[src/rtl/alu_pkg.sv]
// Shared ALU definitions: control codes, sequencer state encoding and legality check.
// Used by the ALU, the op sequencer and their benches.
package alu_pkg;

    localparam logic [3:0] ALU_AND = 4'b0000;
    localparam logic [3:0] ALU_OR  = 4'b0001;
    localparam logic [3:0] ALU_ADD = 4'b0010;
    localparam logic [3:0] ALU_SUB = 4'b0110;
    localparam logic [3:0] ALU_SLT = 4'b0111;

    typedef enum logic [1:0] {
        IDLE = 2'd0,
        READ = 2'd1,
        EXEC = 2'd2,
        WB   = 2'd3
    } seq_state_e;

    function automatic logic is_legal_ctrl(input logic [3:0] ctrl);
        case (ctrl)
            ALU_AND, ALU_OR, ALU_ADD, ALU_SUB, ALU_SLT: is_legal_ctrl = 1'b1;
            default:                                    is_legal_ctrl = 1'b0;
        endcase
    endfunction

endpackage

[src/rtl/regfile_8x32.sv]
// Register file: two asynchronous read ports, write-back and direct-load write ports.
// r0 reads as zero; write-back beats a direct load to the same register.
module regfile_8x32 #(
    parameter int NREGS = 8,
    parameter int XLEN  = 32
) (
    input  logic            clk,
    input  logic            rst_n,
    input  logic [2:0]      ra1,
    input  logic [2:0]      ra2,
    output logic [XLEN-1:0] rd1,
    output logic [XLEN-1:0] rd2,
    input  logic            wb_en,
    input  logic [2:0]      wb_addr,
    input  logic [XLEN-1:0] wb_data,
    input  logic            ld_en,
    input  logic [2:0]      ld_addr,
    input  logic [XLEN-1:0] ld_data
);

    logic [XLEN-1:0] regs [NREGS];

    assign rd1 = (ra1 == 3'd0) ? '0 : regs[ra1];
    assign rd2 = (ra2 == 3'd0) ? '0 : regs[ra2];

    // Entry 0 is never written, so it stays at its cleared value.
    always_ff @(posedge clk or negedge rst_n) begin
        if (!rst_n) begin
            for (int i = 0; i < NREGS; i++) regs[i] <= '0;
        end else begin
            for (int i = 1; i < NREGS; i++) begin
                if (wb_en && wb_addr == 3'(i))
                    regs[i] <= wb_data;
                else if (ld_en && ld_addr == 3'(i))
                    regs[i] <= ld_data;
            end
        end
    end

endmodule

[src/rtl/alu_op_sequencer.sv]
// Issue/writeback controller for the combinational ALU: IDLE -> READ -> EXEC -> WB.
// Valid/ready: an operation transfers on a rising edge where in_valid and in_ready are both 1.
module alu_op_sequencer
    import alu_pkg::*;
#(
    parameter int NREGS = 8,
    parameter int XLEN  = 32
) (
    input  logic            clk,
    input  logic            rst_n,
    input  logic            in_valid,
    output logic            in_ready,
    input  logic [3:0]      in_ctrl,
    input  logic [2:0]      in_rd,
    input  logic [2:0]      in_rs1,
    input  logic [2:0]      in_rs2,
    input  logic            ld_en,
    input  logic [2:0]      ld_addr,
    input  logic [XLEN-1:0] ld_data,
    output logic [XLEN-1:0] alu_a,
    output logic [XLEN-1:0] alu_b,
    output logic [3:0]      alu_ctrl,
    input  logic [XLEN-1:0] alu_result,
    input  logic            alu_zero,
    output logic            done,
    output logic [XLEN-1:0] out_result,
    output logic            out_zero,
    output logic            err
);

    localparam logic [1:0] ST_IDLE = IDLE;
    localparam logic [1:0] ST_READ = READ;
    localparam logic [1:0] ST_EXEC = EXEC;
    localparam logic [1:0] ST_WB   = WB;

    logic [1:0]      state;
    logic [1:0]      state_nxt;
    logic [3:0]      ctrl_q;
    logic [2:0]      rd_q;
    logic [2:0]      rs1_q;
    logic [2:0]      rs2_q;
    logic [XLEN-1:0] res_q;
    logic            zero_q;
    logic [XLEN-1:0] rdata1;
    logic [XLEN-1:0] rdata2;
    logic            legal;
    logic            hs;
    logic            wb_en;

    assign hs    = in_valid & in_ready;
    assign legal = is_legal_ctrl(ctrl_q);
    assign wb_en = (state == ST_WB) && legal && (rd_q != 3'd0);

    always_comb begin
        state_nxt = state;
        case (state)
            ST_IDLE: if (hs) state_nxt = ST_READ;
            ST_READ: state_nxt = ST_EXEC;
            ST_EXEC: state_nxt = ST_WB;
            ST_WB:   state_nxt = ST_IDLE;
            default: state_nxt = ST_IDLE;
        endcase
    end

    // in_ready is registered so it stays low through reset and rises on the first edge after.
    always_ff @(posedge clk or negedge rst_n) begin
        if (!rst_n) begin
            state      <= ST_IDLE;
            in_ready   <= 1'b0;
            ctrl_q     <= '0;
            rd_q       <= '0;
            rs1_q      <= '0;
            rs2_q      <= '0;
            alu_a      <= '0;
            alu_b      <= '0;
            alu_ctrl   <= '0;
            res_q      <= '0;
            zero_q     <= 1'b0;
            done       <= 1'b0;
            err        <= 1'b0;
            out_result <= '0;
            out_zero   <= 1'b0;
        end else begin
            state    <= state_nxt;
            in_ready <= (state_nxt == ST_IDLE);
            done     <= (state == ST_WB);
            err      <= (state == ST_WB) && !legal;
            if (hs) begin
                ctrl_q <= in_ctrl;
                rd_q   <= in_rd;
                rs1_q  <= in_rs1;
                rs2_q  <= in_rs2;
            end
            // ALU drive registers load once per operation and hold until the next one.
            if (state == ST_READ) begin
                alu_a    <= rdata1;
                alu_b    <= rdata2;
                alu_ctrl <= ctrl_q;
            end
            if (state == ST_EXEC) begin
                res_q  <= alu_result;
                zero_q <= alu_zero;
            end
            if (state == ST_WB) begin
                out_result <= legal ? res_q : '0;
                out_zero   <= legal ? zero_q : 1'b1;
            end
        end
    end

    regfile_8x32 #(
        .NREGS (NREGS),
        .XLEN  (XLEN)
    ) u_regfile (
        .clk     (clk),
        .rst_n   (rst_n),
        .ra1     (rs1_q),
        .ra2     (rs2_q),
        .rd1     (rdata1),
        .rd2     (rdata2),
        .wb_en   (wb_en),
        .wb_addr (rd_q),
        .wb_data (res_q),
        .ld_en   (ld_en),
        .ld_addr (ld_addr),
        .ld_data (ld_data)
    );

endmodule

[config.mk]
export PLATFORM = ihp-sg13g2
export DESIGN_NAME = alu_op_sequencer
export DESIGN_NICKNAME = d
export VERILOG_FILES = /design/src/rtl/alu_pkg.sv /design/src/rtl/regfile_8x32.sv /design/src/rtl/alu_op_sequencer.sv
export SDC_FILE = /design/constraint.sdc
export NUM_CORES = 1
export LEC_CHECK = 0
export BUFFER_PORTS_ARGS = -buffer_cell sg13g2_buf_2
export CAP_MARGIN = 25
export CORE_MARGIN = 35
export CORE_UTILIZATION = 35
export DETAILED_ROUTE_END_ITERATION = 16
export SYNTH_ARGS = -nofsm -noshare
export SYNTH_HDL_FRONTEND = slang
export SYNTH_SLANG_ARGS = --single-unit
[constraint.sdc]
create_clock -name clk -period 1.9 [get_ports clk]
set_input_delay 0.38 -clock clk [delete_from_list [all_inputs] [get_ports clk]]
set_output_delay 0.38 -clock clk [all_outputs]
set_load 0.05 [all_outputs]
[ihp-sg13g2_excerpts/config.mk]
# From ihp-sg13g2/config.mk (excerpt)
# The design's config.mk overrides what is set with ?=.
export DONT_USE_CELLS += \
sg13g2_lgcp_1 \
sg13g2_sighold \
sg13g2_slgcp_1 \
sg13g2_dfrbp_2
export IO_PLACER_V ?= Metal2
export IO_PLACER_H ?= Metal3
export CORE_MARGIN ?= 17.5
export PLACE_DENSITY ?= 0.65
export MIN_ROUTING_LAYER    ?= Metal2
export MAX_ROUTING_LAYER    ?= Metal5
[ihp-sg13g2_excerpts/tech.lef]
# From ihp-sg13g2/lef/sg13g2_tech.lef (excerpt)
LAYER Metal2
  TYPE ROUTING ;
  DIRECTION VERTICAL ;
  PITCH 0.48 ;
  WIDTH 0.20 ;
END Metal2
LAYER Metal3
  TYPE ROUTING ;
  DIRECTION HORIZONTAL ;
  PITCH 0.42 ;
  WIDTH 0.20 ;
END Metal3
LAYER Metal4
  TYPE ROUTING ;
  DIRECTION VERTICAL ;
  PITCH 0.48 ;
  WIDTH 0.20 ;
END Metal4
LAYER Metal5
  TYPE ROUTING ;
  DIRECTION HORIZONTAL ;
  PITCH 0.42 ;
  WIDTH 0.20 ;
END Metal5
# From ihp-sg13g2/lef/sg13g2_stdcell.lef (excerpt)
SITE CoreSite
  CLASS CORE ;
  SIZE 0.48 BY 3.78 ;
END CoreSite
[ihp-sg13g2_excerpts/setRC.tcl]
# From ihp-sg13g2/setRC.tcl (excerpt)
# kohm/um and pF/um, for estimates until the routed wires are extracted.
set_layer_rc -layer Metal2 -resistance 2.53519E-03 -capacitance 1.69121E-04
set_layer_rc -layer Metal3 -resistance 1.54329E-03 -capacitance 1.82832E-04
set_layer_rc -layer Metal4 -resistance 6.31424E-04 -capacitance 1.66454E-04
set_layer_rc -layer Metal5 -resistance 6.84051E-04 -capacitance 8.57431E-05
set_wire_rc -signal -resistance 2.07259E-03 -capacitance 1.73072E-04
set_wire_rc -clock -resistance 2.48603E-03 -capacitance 1.44812E-04
[ihp-sg13g2_excerpts/cells.lib]
/* Parts of the Liberty data used for synthesis and timing (excerpt, values as in the source).
   Cells: for some kinds of gate, the type with the most total area after synthesis (run 1). Some
   cells of the worst setup path after layout (run 1) are included. Delay tables are given for some
   arcs of that path, cut to the rows and columns near its slews and loads. Where several tables fit
   an arc's edges, the slowest sets its delay; tables that set no delay on this path are left out.
   Everything else is left out. */
/* ihp-sg13g2/lib/sg13g2_stdcell_typ_1p20V_25C.lib */
library (sg13g2_stdcell_typ_1p20V_25C) {
  delay_model : table_lookup;
  capacitive_load_unit (1,pf);
  leakage_power_unit : "1pW";
  time_unit : "1ns";
  voltage_unit : "1V";
  nom_temperature : 25;
  nom_voltage : 1.2;
  operating_conditions (sg13g2_stdcell_typ_1p20V_25C) {
    process : 1;
    temperature : 25;
    voltage : 1.2;
  }
  lu_table_template (TIMING_DELAY_7x7ds1) {
    variable_1 : input_net_transition;
    variable_2 : total_output_net_capacitance;
  }
  cell (sg13g2_a21oi_1) {
    area : 9.072;
    pin (Y) {
      direction : "output";
      function : "!((A1*A2)+B1)";
      max_capacitance : 0.3;
      timing () {
        related_pin : "B1";
        timing_sense : negative_unate;
        timing_type : combinational;
        when : "(A1 * !A2)";
        cell_rise (TIMING_DELAY_7x7ds1) {
          index_1 ("0.0186, 0.0966, 0.174");
          index_2 ("0.001, 0.0234, 0.039");
          values ( \
            "0.0442518, 0.177882, 0.26846", \
            "0.0714742, 0.213119, 0.303945", \
            "0.0880628, 0.246723, 0.338496" \
          );
        }
      }
    }
    pin (A1) {
      direction : "input";
      capacitance : 0.00301392;
      rise_capacitance : 0.00298592;
      fall_capacitance : 0.00304192;
    }
    pin (A2) {
      direction : "input";
      capacitance : 0.00304949;
      rise_capacitance : 0.00309582;
      fall_capacitance : 0.00300316;
    }
    pin (B1) {
      direction : "input";
      capacitance : 0.00287829;
      rise_capacitance : 0.0029488;
      fall_capacitance : 0.00280779;
    }
  }
  cell (sg13g2_a221oi_1) {
    area : 14.5152;
    cell_leakage_power : 157.856;
    pin (Y) {
      direction : "output";
      function : "!((A1*A2)+(B1*B2)+C1)";
      max_capacitance : 0.3;
      timing () {
        related_pin : "A2";
        timing_sense : negative_unate;
        timing_type : combinational;
        when : "(A1 * !B1 * !B2 * !C1)";
        cell_fall (TIMING_DELAY_7x7ds1) {
          index_1 ("0.174, 0.3294, 0.6408");
          index_2 ("0.001, 0.0234");
          values ( \
            "0.112074, 0.226075", \
            "0.147756, 0.282244", \
            "0.198737, 0.371859" \
          );
        }
      }
    }
    pin (A1) {
      direction : "input";
      capacitance : 0.00296655;
      rise_capacitance : 0.00294125;
      fall_capacitance : 0.00299185;
    }
    pin (A2) {
      direction : "input";
      capacitance : 0.00300247;
      rise_capacitance : 0.00305076;
      fall_capacitance : 0.00295419;
    }
    pin (B1) {
      direction : "input";
      capacitance : 0.00292453;
      rise_capacitance : 0.00291621;
      fall_capacitance : 0.00293285;
    }
    pin (B2) {
      direction : "input";
      capacitance : 0.00302059;
      rise_capacitance : 0.00308525;
      fall_capacitance : 0.00295594;
    }
    pin (C1) {
      direction : "input";
      capacitance : 0.0028559;
      rise_capacitance : 0.00293337;
      fall_capacitance : 0.00277843;
    }
  }
  cell (sg13g2_buf_1) {
    area : 7.2576;
    pin (X) {
      direction : "output";
      function : "A";
      max_capacitance : 0.3;
      timing () {
        related_pin : "A";
        timing_sense : positive_unate;
        timing_type : combinational;
        cell_rise (TIMING_DELAY_7x7ds1) {
          index_1 ("0.3294, 0.6408");
          index_2 ("0.0234, 0.039, 0.0648");
          values ( \
            "0.202704, 0.246186, 0.317797", \
            "0.249008, 0.292117, 0.363637" \
          );
        }
      }
    }
    pin (A) {
      direction : "input";
      capacitance : 0.00226339;
      rise_capacitance : 0.00229273;
      fall_capacitance : 0.00223405;
    }
  }
  cell (sg13g2_dfrbpq_1) {
    area : 48.9888;
    cell_leakage_power : 510.516;
    pin (Q) {
      direction : "output";
      function : "IQ";
      max_capacitance : 0.3;
      timing () {
        related_pin : "CLK";
        timing_sense : non_unate;
        timing_type : rising_edge;
        cell_rise (TIMING_DELAY_7x7ds1) {
          index_1 ("0.0186, 0.0966");
          index_2 ("0.039, 0.0648, 0.108");
          values ( \
            "0.264872, 0.336742, 0.456284", \
            "0.303134, 0.374646, 0.494267" \
          );
        }
      }
    }
    pin (CLK) {
      direction : "input";
      capacitance : 0.00276968;
      rise_capacitance : 0.00296935;
      fall_capacitance : 0.00253673;
    }
    pin (D) {
      direction : "input";
      capacitance : 0.00141962;
      rise_capacitance : 0.00140953;
      fall_capacitance : 0.00142972;
    }
    pin (RESET_B) {
      direction : "input";
      capacitance : 0.00508666;
      rise_capacitance : 0.00509659;
      fall_capacitance : 0.00507838;
    }
    ff (IQ,IQN) {
      clear : "RESET_B'";
      clocked_on : "CLK";
      next_state : "D";
    }
  }
  cell (sg13g2_mux2_1) {
    area : 18.144;
    cell_leakage_power : 246.339;
    pin (X) {
      direction : "output";
      function : "(!S*A0)+(S*A1)";
      max_capacitance : 0.3;
    }
    pin (A0) {
      direction : "input";
      capacitance : 0.00278055;
      rise_capacitance : 0.00282301;
      fall_capacitance : 0.00273808;
    }
    pin (A1) {
      direction : "input";
      capacitance : 0.00288461;
      rise_capacitance : 0.0029269;
      fall_capacitance : 0.00284232;
    }
    pin (S) {
      direction : "input";
      capacitance : 0.00505031;
      rise_capacitance : 0.00509659;
      fall_capacitance : 0.00500403;
    }
  }
  cell (sg13g2_nand2_1) {
    area : 7.2576;
    cell_leakage_power : 81.2456;
    pin (Y) {
      direction : "output";
      function : "!(A*B)";
      max_capacitance : 0.3;
    }
    pin (A) {
      direction : "input";
      capacitance : 0.00288593;
      rise_capacitance : 0.00292764;
      fall_capacitance : 0.00284422;
    }
    pin (B) {
      direction : "input";
      capacitance : 0.00297812;
      rise_capacitance : 0.00309603;
      fall_capacitance : 0.0028602;
    }
  }
  cell (sg13g2_nor2b_1) {
    area : 9.072;
    pin (Y) {
      direction : "output";
      function : "!(A+!B_N)";
      max_capacitance : 0.3;
      timing () {
        related_pin : "B_N";
        timing_sense : positive_unate;
        timing_type : combinational;
        cell_rise (TIMING_DELAY_7x7ds1) {
          index_1 ("0.174, 0.3294");
          index_2 ("0.0648, 0.108");
          values ( \
            "0.49739, 0.746092", \
            "0.529099, 0.777586" \
          );
        }
      }
    }
    pin (A) {
      direction : "input";
      capacitance : 0.00292348;
      rise_capacitance : 0.00299738;
      fall_capacitance : 0.00284958;
    }
    pin (B_N) {
      direction : "input";
      capacitance : 0.00226593;
      rise_capacitance : 0.00229613;
      fall_capacitance : 0.00223574;
    }
  }
}
# Use of the excerpt's cells after synthesis (run 1)
# synth_cell_usage
lib_cell	count	total_area_um2
dfrbpq_1	376	18419.8
mux2_1	529	9598.2
nand2_1	265	1923.3
a221oi_1	64	929.0
buf_1	123	892.7
a21oi_1	66	598.8
nor2b_1	5	45.4
types not in the excerpt (20)	566	5454.1
total	1994	37861.1

# Cell delays on the worst setup path of the routed design (run 1)
# With extracted wires. A load is pins plus wire; the timer also models wire resistance, so a delay can differ from the table's value at that load.
# layout_launch
path_type	flip-flop to flip-flop
launch_clk_at_ns	0.2840
# layout_path_arcs
lib_cell	pins	edge_in_out	input_wire_delay_ns	in_slew_ns	fanout	load_pF	cell_delay_ns
dfrbpq_1	CLK->Q	rise->rise	0.0000	0.0267	8	0.0516	0.3027
nor2b_1	B_N->Y	rise->rise	0.0020	0.2137	7	0.0666	0.5143
buf_1	A->X	rise->rise	0.0002	0.5540	7	0.0484	0.3049
a221oi_1	A2->Y	rise->fall	0.0010	0.2037	1	0.0156	0.1958
a21oi_1	B1->Y	fall->rise	0.0003	0.1474	1	0.0070	0.1230
# layout_capture
arrival_ns	1.7284
t_required_ns	2.0429
slack_ns	0.3145

==> qor.yml, run 1 <==
ctsResizeCount: 0
finalHoldViolations: 0
wl_per_cell_um: 43.3
gp_congestion: 0.507
final_max_slew_viol_count: 0
synth_xor_area_share_pct: 0
routed_wl_um: 100000
whs_ps: 255
grt_pass1_wl_um: 144000
critical_path_arrival_ps: 1730
first_pass_iters: 5
synth_ff_type: "dfrbpq_1"
syn_nets: 2079
syn_inst: 1994
clock_path_buffers: 3
dp_worst_setup_slack_ps: 212
clock-sinks: 376
synth-compound-area-share_pct: 5.62
synthMuxAreaShare_pct: 25.4
areaGrowthSynthToFinish_pct: 11.9
clk_latency_ps: 290
grt_max_degree: 9
skew_ps: 7.83
dp_hpwl_um: 77300
ys_top_cells_by_area: "dfrbpq_1 49%, mux2_1 25%, nand2_1 5.1%, nand3_1 4.6%, nand2b_1 3.2%"
synthTopCellsByCount: "529 x mux2_1, 376 x dfrbpq_1, 265 x nand2_1, 194 x nand3_1, 135 x nand2b_1"
cts_tree: "built"
core_um2: 107000
setup_slack_ps: 314
n_tap_cell: 0
cts_root_buf: "buf_16"
post-route-period-util_pct: 83.4
path_clk_slew_ps: 30
place_area_um2: 39800
worstPathCellList: "nor2b_1 > buf_1 > a221oi_1 > a21oi_1"
crit_type: "reg -> reg"
synth_area_um2: 37900
num_io_pins: 189
peakVddDrop_mv: 12.5
status: "finished, final reports clean"
io_buffer_count: 188
min_period_ps: 1590
yosys.cell_count.top_type: "mux2_1"
holdCritPathClass: "in -> reg"
ys_warn_count: 1
max_slew_margin_pct: 77.9
diodes: 0
power_mw: 37.1
synth_comb_area_leader: "multiplexers"
leakage_nw: 4320
drc: 0
row_count: 86
slowest_delay_ps: 510
die_y_um: 399
cp-start-kind: "flip-flop"
cp_slowest_cell: "nor2b_1"
nets: 2404
first_iter_violations: 1040
grt_pass1_vias: 17100
cts_made_buffers: 56
drive_above_1_share_pct: 13.8
maxCapViolCount: 0
cp_max_fo: 8
required_ps: 2040
synth_top_cell_area_share_pct: 48.7
setup_tns_ps: 0
die-width_um: 399
rsz0062_at_grt: "false"
vias: 16400
ys_seq_area_share_pct: 48.7
synthSimpleGateAreaFrac_pct: 13.7
antenna_found_initial: 0
ctsHoldBuffers: 0
ys_ff_latch: 376
avgSynthCellArea_um2: 19.0
finalSetupViolCount: 0
post_drt_via_cell_ratio: 7.06
synth_top_cell_by_area: "dfrbpq_1"
cp-end-kind: "flip-flop"
power-per-cell-area_nw_per_um2: 876
synth_cell_types: 27
fin_area_um2: 42400
start_util_pct: 35.4
cts_max_level: 3
grt-ovfl-total: 0
ant_nets: 0
dieArea_um2: 159000
cts_setup_buffers: 0
drv_fanout: 0
max_freq_ghz: 0.631
tightest_slew_ps: 554
grt_usage_pct: 7.99
==> layout by cell type, fill, tap and decap left out, types with 5 or more instances in the layout <==
cell      Yosys  layout
a21oi_1      66      66
nand2b_1    135     135
buf_1       123     242
buf_4        20      10
mux2_1      529     529
nand3_1     194     194
o21ai_1      66      66
buf_16        3      57
nor2_1        8       8
inv_1        36      36
buf_2        73     242
nand2_1     265     265
buf_8        15       7
dfrbpq_1    376     376
nor2b_1       5       5
a221oi_1     64      64
==> area by class of cell <==
class / instances / area [um2]
fillers: 6450 / 64500
flip-flops and latches: 376 / 18400
multi-input cells: 1347 / 16900
repair buffers: 501 / 4260
clock buffers: 57 / 2590
inverters: 37 / 203
==> routing by layer <==
metal | track usage, % | part of all wire (%) | routed length [um]
Metal2 | 18.6 | 49 | 49100
Metal3 | 13.4 | 47 | 46800
Metal4 | 0.352 | 4.2 | 4170
Metal5 | 0.0361 | 0.24 | 243
==> where the power goes <==
| group | total [mW] | switching (mW) | internal [mW] |
|---|---|---|---|
| Sequential | 18.2 | 2.37 | 15.9 |
| Clock | 6.76 | 2.39 | 4.36 |
| Combinational | 12.1 | 6.63 | 5.46 |
| Total | 37.1 | 11.4 | 25.7 |
==> worst paths after layout <==
path	from	to	slack [ps]	depth (start not counted)
min in group asynchronous	rst_n	u_regfile.regs[8]	400	1
hold / removal	alu_result[20]	res_q[20]	250	3
setup / recovery	rs2_q[0]	alu_b[26]	310	4
max in group asynchronous	rst_n	out_result[15]	830	4
hold reg to reg	out_result[12]	out_result[12]	280	2
setup reg to reg	rs2_q[0]	alu_b[26]	310	4
==> stage by stage <==
stage	util (%)	std cells
after global routing	39.6	2318
after floorplan	-	1994
after global placement	37.2	2261
final	39.6	2318
after CTS	39.6	2318
after detailed placement	37.2	2261
==> worst max-delay path, delay by kind of cell (launching register included) <==
kind | cells | cell delay [ps]
compound gates | 2 | 320
buf+inv | 1 | 300
flops | 1 | 300
simple gates | 1 | 510
==> logic make-up after synthesis <==
kind of cell | count (synthesis)
compound gates | 196
buf+inv | 271
flops | 376
mux | 529
simple gates | 622
==> sequential cells by signal (all words and copies together) (netlist names) <==
name and count:
state 2, res_q 32, rs1_q 3, u_regfile.regs 224, done 1, alu_a 32, err 1, ctrl_q 4
rs2_q 3, zero_q 1, out_result 32, in_ready 1, rd_q 3, out_zero 1, alu_b 32, alu_ctrl 4
(Power assumes the default switching activity.)
==> run 2: changes to the inputs <==
--- a/config.mk
+++ b/config.mk
@@ -5,6 +5,7 @@
 export SDC_FILE = /design/constraint.sdc
 export NUM_CORES = 1
 export LEC_CHECK = 0
+export ABC_AREA = 1
 export BUFFER_PORTS_ARGS = -buffer_cell sg13g2_buf_2
 export CAP_MARGIN = 25
 export CORE_MARGIN = 35
==> constraint.sdc (replaced) <==
create_clock -name clk -period 1.3 [get_ports clk]
set_input_delay 0.26 -clock clk [delete_from_list [all_inputs] [get_ports clk]]
set_output_delay 0.26 -clock clk [all_outputs]
set_load 0.05 [all_outputs]
==> run 2 against run 1 <==
Combinational power rose by 69%. Synthesized cell count rose by 65%. Worst setup slack got worse by 290 ps. Count of clock-buffer cells in the layout did not move. Non-clock buffer count rose by 302. Critical endpoint is now u_regfile.regs[0].
==> qor.yml, run 2 <==
rsz0062_at_grt: "true"
min_period_ps: 1270  # -311 ps
fin_area_um2: 51000  # +20%
core_um2: 122000  # +14%
power_frac_comb_pct: 36.8  # +4.2 points
avgSynthCellArea_um2: 13.1  # -31%
crit_type: "reg -> reg"
holdCritPathClass: "in -> reg"
drc: 0  # unchanged
fin_cells: 3821  # +65%
ys_warn_count: 1  # unchanged
netSwitchingPower_mw: 19.5  # +71%
ctsHoldBuffers: 0  # unchanged
grt_usage_pct: 8.63  # +0.64 points
power_mw: 55.8  # +50%
whs_ps: 131  # -124 ps
mostFrequentLayoutCells: "1074 x nand2_1, 456 x nand3_1, 375 x dfrbpq_1, 327 x buf_2, 297 x buf_1"
synth_ff_type: "dfrbpq_1"
num_io_pins: 189  # unchanged
regMostFlops: "u_regfile.regs"
maxCapViolCount: 0  # unchanged
cts_root_buf: "buf_16"
cp_max_fo: 8  # unchanged
cp_slowest_cell: "dfrbpq_1"
power-per-cell-area_nw_per_um2: 1090  # +25%
io_buffer_count: 188  # unchanged
cp-end-kind: "flip-flop"
clock-sinks: 376  # unchanged
path_clk_slew_ps: 30  # about the same
finalSetupViolCount: 0  # unchanged
final_max_slew_viol_count: 0  # unchanged
ys_seq_area_share_pct: 42.8  # -5.9 points
ys_ff_latch: 376  # unchanged
drv_fanout: 0  # unchanged
die-width_um: 421  # +5.5%
post-route-period-util_pct: 98.0  # +15 points
cts_tree: "built"
post_drt_via_cell_ratio: 6.26  # -11%
leakage_nw: 4740  # +9.7%
final_common_cell: "nand2_1"
wl_per_cell_um: 31.8  # -27%
largest_reg_flops: 224  # unchanged
areaGrowthSynthToFinish_pct: 18.5
metal4_length_um: 5230  # +25%
dp_hpwl_um: 99000  # +28%
max_freq_ghz: 0.785  # +24%
cts_max_level: 3  # unchanged
gp_congestion: 0.514  # +1.3%
routed_wl_um: 121000  # +21%
finalHoldViolations: 0  # unchanged
grt_pass1_vias: 23600  # +38%
critical_path_arrival_ps: 1450  # -280 ps
synth_top_cell_by_area: "dfrbpq_1"
vias: 23900  # +46%
seqPwrFrac_pct: 45.4  # -3.8 points
grt-ovfl-total: 0  # unchanged
syn_nets: 3366  # +62%
clock_path_buffers: 3  # unchanged
cp-start-kind: "flip-flop"
cts_made_buffers: 56  # unchanged
ys_top_cells_by_area: "dfrbpq_1 43%, nand2_1 18%, nand3_1 9.6%, o21ai_1 4.6%, a21oi_1 4.4%"
required_ps: 1470  # -570 ps
max_slew_margin_pct: 89.4  # +12 points
die_y_um: 421  # +5.5%
clk_latency_ps: 290  # about the same
row_count: 92  # +7.0%
dp_cells: 3747  # +66%
yosys.cell_count.top_type: "nand2_1"
synth_area_um2: 43100  # +14%
skew_ps: 5.74  # -2.08 ps
place_area_um2: 47800  # +20%
start_util_pct: 35.3  # -0.090 points
r2r_setup_slack_ps: 30  # -290 ps
grt_pass1_wl_um: 177000  # +23%
n_tap_cell: 0  # unchanged
first_pass_iters: 5  # unchanged
drive_above_1_share_pct: 19.5  # +5.7 points
worstPathCellList: "inv_2 > a21oi_2 > nand2_2 > nor2_2 > buf_8 > nand3_1 > buf_4 > buf_4 > nand2_1 > nand2_2 > nand2_1"
first_iter_violations: 1526  # +47%
syn_inst: 3281  # +65%
ant_nets: 0  # unchanged
drt-metal2-wl_um: 55900  # +14%
tightest_slew_ps: 265  # -289 ps
antenna_found_initial: 0  # unchanged
status: "finished, final reports clean"
clockPowerShare_pct: 17.7  # -0.5 points
nets: 3907  # +63%
synth_cell_types: 24  # -11%
slowest_delay_ps: 190  # -320 ps
peakVddDrop_mv: 33.2  # +170%
dieArea_um2: 177000  # +11%
cell_internal_pwr_mw: 36.3  # +41%
synth_top_cell_area_share_pct: 42.8  # -5.9 points
synthTopCellsByCount: "1082 x nand2_1, 456 x nand3_1, 376 x dfrbpq_1, 218 x o21ai_1, 208 x a21oi_1"
grt_max_degree: 9  # unchanged
diodes: 0  # unchanged
switching_share_pct: 35.0  # +4.3 points
metal3_length_um: 59800  # +28%
run 2: final timing paths:
kind                                  endpoint           start  cells after the start
max in group asynchronous  u_regfile.regs[179]           rst_n                      5
setup / recovery             u_regfile.regs[0]       ctrl_q[1]                     11
setup reg to reg             u_regfile.regs[0]       ctrl_q[1]                     11
min in group asynchronous  u_regfile.regs[216]           rst_n                      2
hold reg to reg                  out_result[6]   out_result[6]                      2
hold / removal                       res_q[17]  alu_result[17]                      3
run 2: worst max-delay path: cells and delay by family (launching register included):
kind	cells	cell delay, ps
AOI/OAI and AO/OA	1	70
DFF	1	190
and+or+nand+nor	6	480
buffers and inverters	4	400
run 2: through the flow:
| stage | utilization, % | setup TNS (ps) | setup WS [ps] |
|---|---|---|---|
| 2_1_floorplan | - | 0 | 155 |
| 3_3_place_gp | 39.2 | -36.9 | -4.52 |
| 3_5_place_dp | 39.2 | -370 | -34.1 |
| 4_1_cts | 41.4 | 0 | 3.27 |
| 5_1_grt | 41.9 | -642 | -31.2 |
| 6_report | 41.9 | 0 | 25.5 |
run 2: layout make-up:
type,count,area [um2]
Clock buffer,57,2590
Fill cell,7650,70800
Inverter,187,1040
Multi-Input combinational cell,2398,20300
Sequential cell,376,18400
Timing Repair Buffer,803,8650
run 2: power by group through the flow:
stage               combinational [mW]  sequential [mW]  clock, mW
CTS                               20.3             25.3       9.98
finish                            20.5             25.3       9.90
global placement                  20.0             25.4          0
global route                      22.6             25.8       10.4
floorplan                         11.1             26.3          0
detailed placement                20.2             25.4          0
run 2: metal layers:
metal	up-vias	part of all wire [%]	GRT usage, %
Metal1	12100	-	-
Metal3	814	49	15.6
Metal4	18	4.3	0.144
Metal5	-	0.34	0.0762
Metal2	11000	46	19.0
run 2: cell families (layout without fill, tap and decap cells):
kind of cell / count (synthesis) / after routing / synth area share [%]
AOI/OAI and AO/OA: 472 / 472 / 10.2
buffers and inverters: 507 / 1047 / 10.1
and+or+nand+nor: 1925 / 1925 / 36.9
muxes: 1 / 1 / 0.0421
DFF: 376 / 376 / 42.8
run 2: timing repair:
action / in CTS / in global routing
endpoints found under the setup margin: 15 / 266
endpoints found under the hold margin: 0 / 0
pin swaps: 0 / 4
gates resized for setup: 5 / 93
setup buffers: 1 / 16
cloned: 0 / 0
==> run 3: changes to the inputs <==
--- a/config.mk
+++ b/config.mk
@@ -13,4 +13,5 @@
 export DETAILED_ROUTE_END_ITERATION = 16
 export SYNTH_ARGS = -nofsm -noshare
 export SYNTH_HDL_FRONTEND = slang
+export SYNTH_HIERARCHICAL = 1
 export SYNTH_SLANG_ARGS = --single-unit
==> run 3 against run 2 <==
The run now ends with negative setup slack unresolved. Sequential share of layout area fell by 1.5 points. Worst hold slack improved by 28 ps. Clock power is essentially flat. First-iteration DRC count grew 4.5%. Die area grew 1.3%. Combinational power up 11%. Total power increased by 4.2%. Critical path type unchanged. Largest power group unchanged.
==> qor.yml, run 3 <==
status: "complete, but fails checks"
violations: "negative setup slack"
synth_comb_area_leader: "simple AND/OR/NAND/NOR gates"
drc: 0  # unchanged
synthMuxAreaShare_pct: 4.52  # +4.5 points
synth_area_um2: 43700  # +1.6%
ys_warn_count: 4  # +3
final_common_cell: "nand2_1"
cp-start-kind: "flip-flop"
core_um2: 123000  # +0.82%
post-route-period-util_pct: 113  # +15 points
ys_ff_latch: 376  # unchanged
synth_ff_type: "dfrbpq_1"
holdCritPathClass: "in -> reg"
synth_top_cell_by_area: "dfrbpq_1"
finalSetupViolCount: 224  # +224
seqPwrFrac_pct: 44.0  # -1.4 points
switching_share_pct: 34.4  # -0.59 points
synth-compound-area-share_pct: 0.241  # -10 points
setup_slack_ps: -168  # -194 ps
grt_pass1_wl_um: 172000  # -3.0%
fin_cells: 3853  # +0.84%
path_clk_slew_ps: 20  # about the same
r2r.worst_path.cells: 14  # +3
gp_congestion: 0.517  # +0.54%
syn_nets: 3398  # +0.95%
ant_nets: 0  # unchanged
clk_latency_ps: 290  # about the same
synthTopCellsByCount: "1643 x nand2_1, 535 x nand3_1, 376 x dfrbpq_1, 266 x inv_1, 109 x mux2_1"
first_iter_violations: 1595  # +4.5%
drive_above_1_share_pct: 21.1  # +1.7 points
whs_ps: 159  # +27.8 ps
skew_ps: 8.07  # +2.33 ps
cts_root_buf: "buf_16"
synth_xor_area_share_pct: 0  # unchanged
peakVddDrop_mv: 34.3  # +3.4%
areaGrowthSynthToFinish_pct: 21.9
ys_top_cells_by_area: "dfrbpq_1 42%, nand2_1 27%, nand3_1 11%, mux2_1 4.5%, inv_1 3.3%"
cell_internal_pwr_mw: 38.1  # +5.1%
drv_fanout: 0  # unchanged
required_ps: 1470  # about the same
final_max_slew_viol_count: 0  # unchanged
clock_path_buffers: 3  # unchanged
cp_max_fo: 8  # unchanged
ys_seq_area_share_pct: 42.1  # -0.66 points
vias: 23300  # -2.7%
max_slew_margin_pct: 89.3  # about the same
avgSynthCellArea_um2: 13.2  # +0.57%
max_freq_ghz: 0.681  # -13%
routed_wl_um: 119000  # -2.2%
nets: 3939  # +0.82%
num_io_pins: 189  # unchanged
io_buffer_count: 188  # unchanged
regMostFlops: "u_regfile/regs"
min_period_ps: 1470  # +194 ps
maxCapViolCount: 0  # unchanged
post-route-util_pct: 43.4  # +1.5 points
wl_per_cell_um: 30.8  # -3.0%
yosys.cell_count.top_type: "nand2_1"
netSwitchingPower_mw: 20.0  # +2.5%
diodes: 0  # unchanged
critical_path_arrival_ps: 1630  # +180 ps
syn_inst: 3313  # +0.98%
n_tap_cell: 0  # unchanged
grt_pass1_vias: 22800  # -3.3%
synth_top_cell_area_share_pct: 42.1  # -0.66 points
leakage_nw: 4730  # -0.23%
cts_tree: "built"
synth_cell_types: 25  # +4.2%
crit_type: "reg -> reg"
finalHoldViolations: 0  # unchanged
dieArea_um2: 179000  # +1.3%
whs_path_depth: 3  # unchanged
grt-ovfl-total: 0  # unchanged
clock-sinks: 376  # unchanged
post_drt_via_cell_ratio: 6.04  # -3.5%
first_pass_iters: 5  # unchanged
ctsHoldBuffers: 0  # unchanged
row_count: 92  # unchanged
power_frac_comb_pct: 39.0  # +2.2 points
cts_max_level: 3  # unchanged
die-width_um: 423  # +0.65%
cp-end-kind: "flip-flop"
power_mw: 58.1  # +4.2%
power-per-cell-area_nw_per_um2: 1090  # -0.29%
rsz0062_at_grt: "true"
largest_reg_flops: 224  # unchanged
dp_hpwl_um: 95500  # -3.5%
die_y_um: 423  # +0.65%
grt_max_degree: 9  # unchanged
tightest_slew_ps: 267  # +2.07 ps
antenna_found_initial: 3  # +3
grt_usage_pct: 8.33  # -0.30 points
cts_made_buffers: 56  # unchanged
start_util_pct: 35.6  # +0.26 points
clockPowerShare_pct: 17.0  # -0.7 points
dp_cells: 3745  # -0.053%
synthSimpleGateAreaFrac_pct: 40.8  # +4.0 points
mostFrequentLayoutCells: "1474 x nand2_1, 535 x nand3_1, 372 x dfrbpq_1, 287 x buf_2, 265 x inv_1"
[run 3: changes by cell type in the layout (fill, tap and decap cells not counted), sizes merged, moves of 15 or more]
cell    change
a22oi      -32
nand2     +440
nand2b     -61
inv        +91
nand3      +79
o21ai     -214
buf        -67
nand4      -64
nor2       -19
mux2      +108
a21oi     -202
nor3       -15
[run 3: cell type report]
type	count	area, um2
fillers	7507	69500
flip-flops and latches	376	18400
inverters	278	1620
multi-input cells	2406	20600
clock buffers	57	2590
repair buffers	736	10100
[run 3: worst paths after layout]
path                              startpoint             endpoint  slack (ps)
hold / removal                      alu_zero               zero_q         160
setup / recovery                   ctrl_q[1]  u_regfile/regs[165]        -170
setup reg to reg                   ctrl_q[1]  u_regfile/regs[165]        -170
hold reg to reg            u_regfile/regs[5]    u_regfile/regs[5]         280
min in group asynchronous              rst_n  u_regfile/regs[129]         330
max in group asynchronous              rst_n            res_q[25]         570
[run 3: kinds of logic after synthesis]
family,count (synthesis)
and+or+nand+nor,2286
buffers and inverters,531
DFF,376
muxes,109
AOI/OAI and AO/OA,11
[run 3: power groups by stage]
stage	clock network, mW	logic [mW]	registers (mW)
6_report	9.91	22.7	25.6
5_1_grt	10.4	24.9	26.0
4_1_cts	9.95	22.1	25.5
3_5_place_dp	0	21.8	25.6
3_3_place_gp	0	21.7	25.6
2_1_floorplan	0	13.7	26.2
[run 3: metrics by stage]
stage	setup slack, ps	instance area [um2]	setup TNS (ps)
final	-168	53300	-22200
after detailed placement	-262	47800	-26840
after global routing	-229	53300	-39950
after global placement	-211	47800	-24100
after floorplan	-42.2	43900	-1730
after CTS	-142	51200	-19760
[run 3: per-layer routing]
metal | wire length [um] | GRT usage, %
Metal2 | 57100 | 19.4
Metal3 | 55900 | 14.3
Metal4 | 5540 | 0.0533
Metal5 | 160 | 0
[run 3: what timing repair did]
item / CTS / global route
setup endpoints to repair: 219 / 254
pin swaps: 25 / 89
resized for setup: 74 / 267
hold endpoints to repair: 0 / 0
setup buffers: 24 / 30
[run 3: worst max-delay path, cell delays in order, from the launching register on]
cell and delay [ps]:
dfrbpq_1 190, inv_2 40, a21oi_2 60, and2_1 110, nand2_2 50, nor2_2 100
inv_2 40, nor2_2 100, buf_8 110, nand2_2 100, nand2_2 80, buf_8 110
buf_16 80, nand3_1 110, nand2_1 60
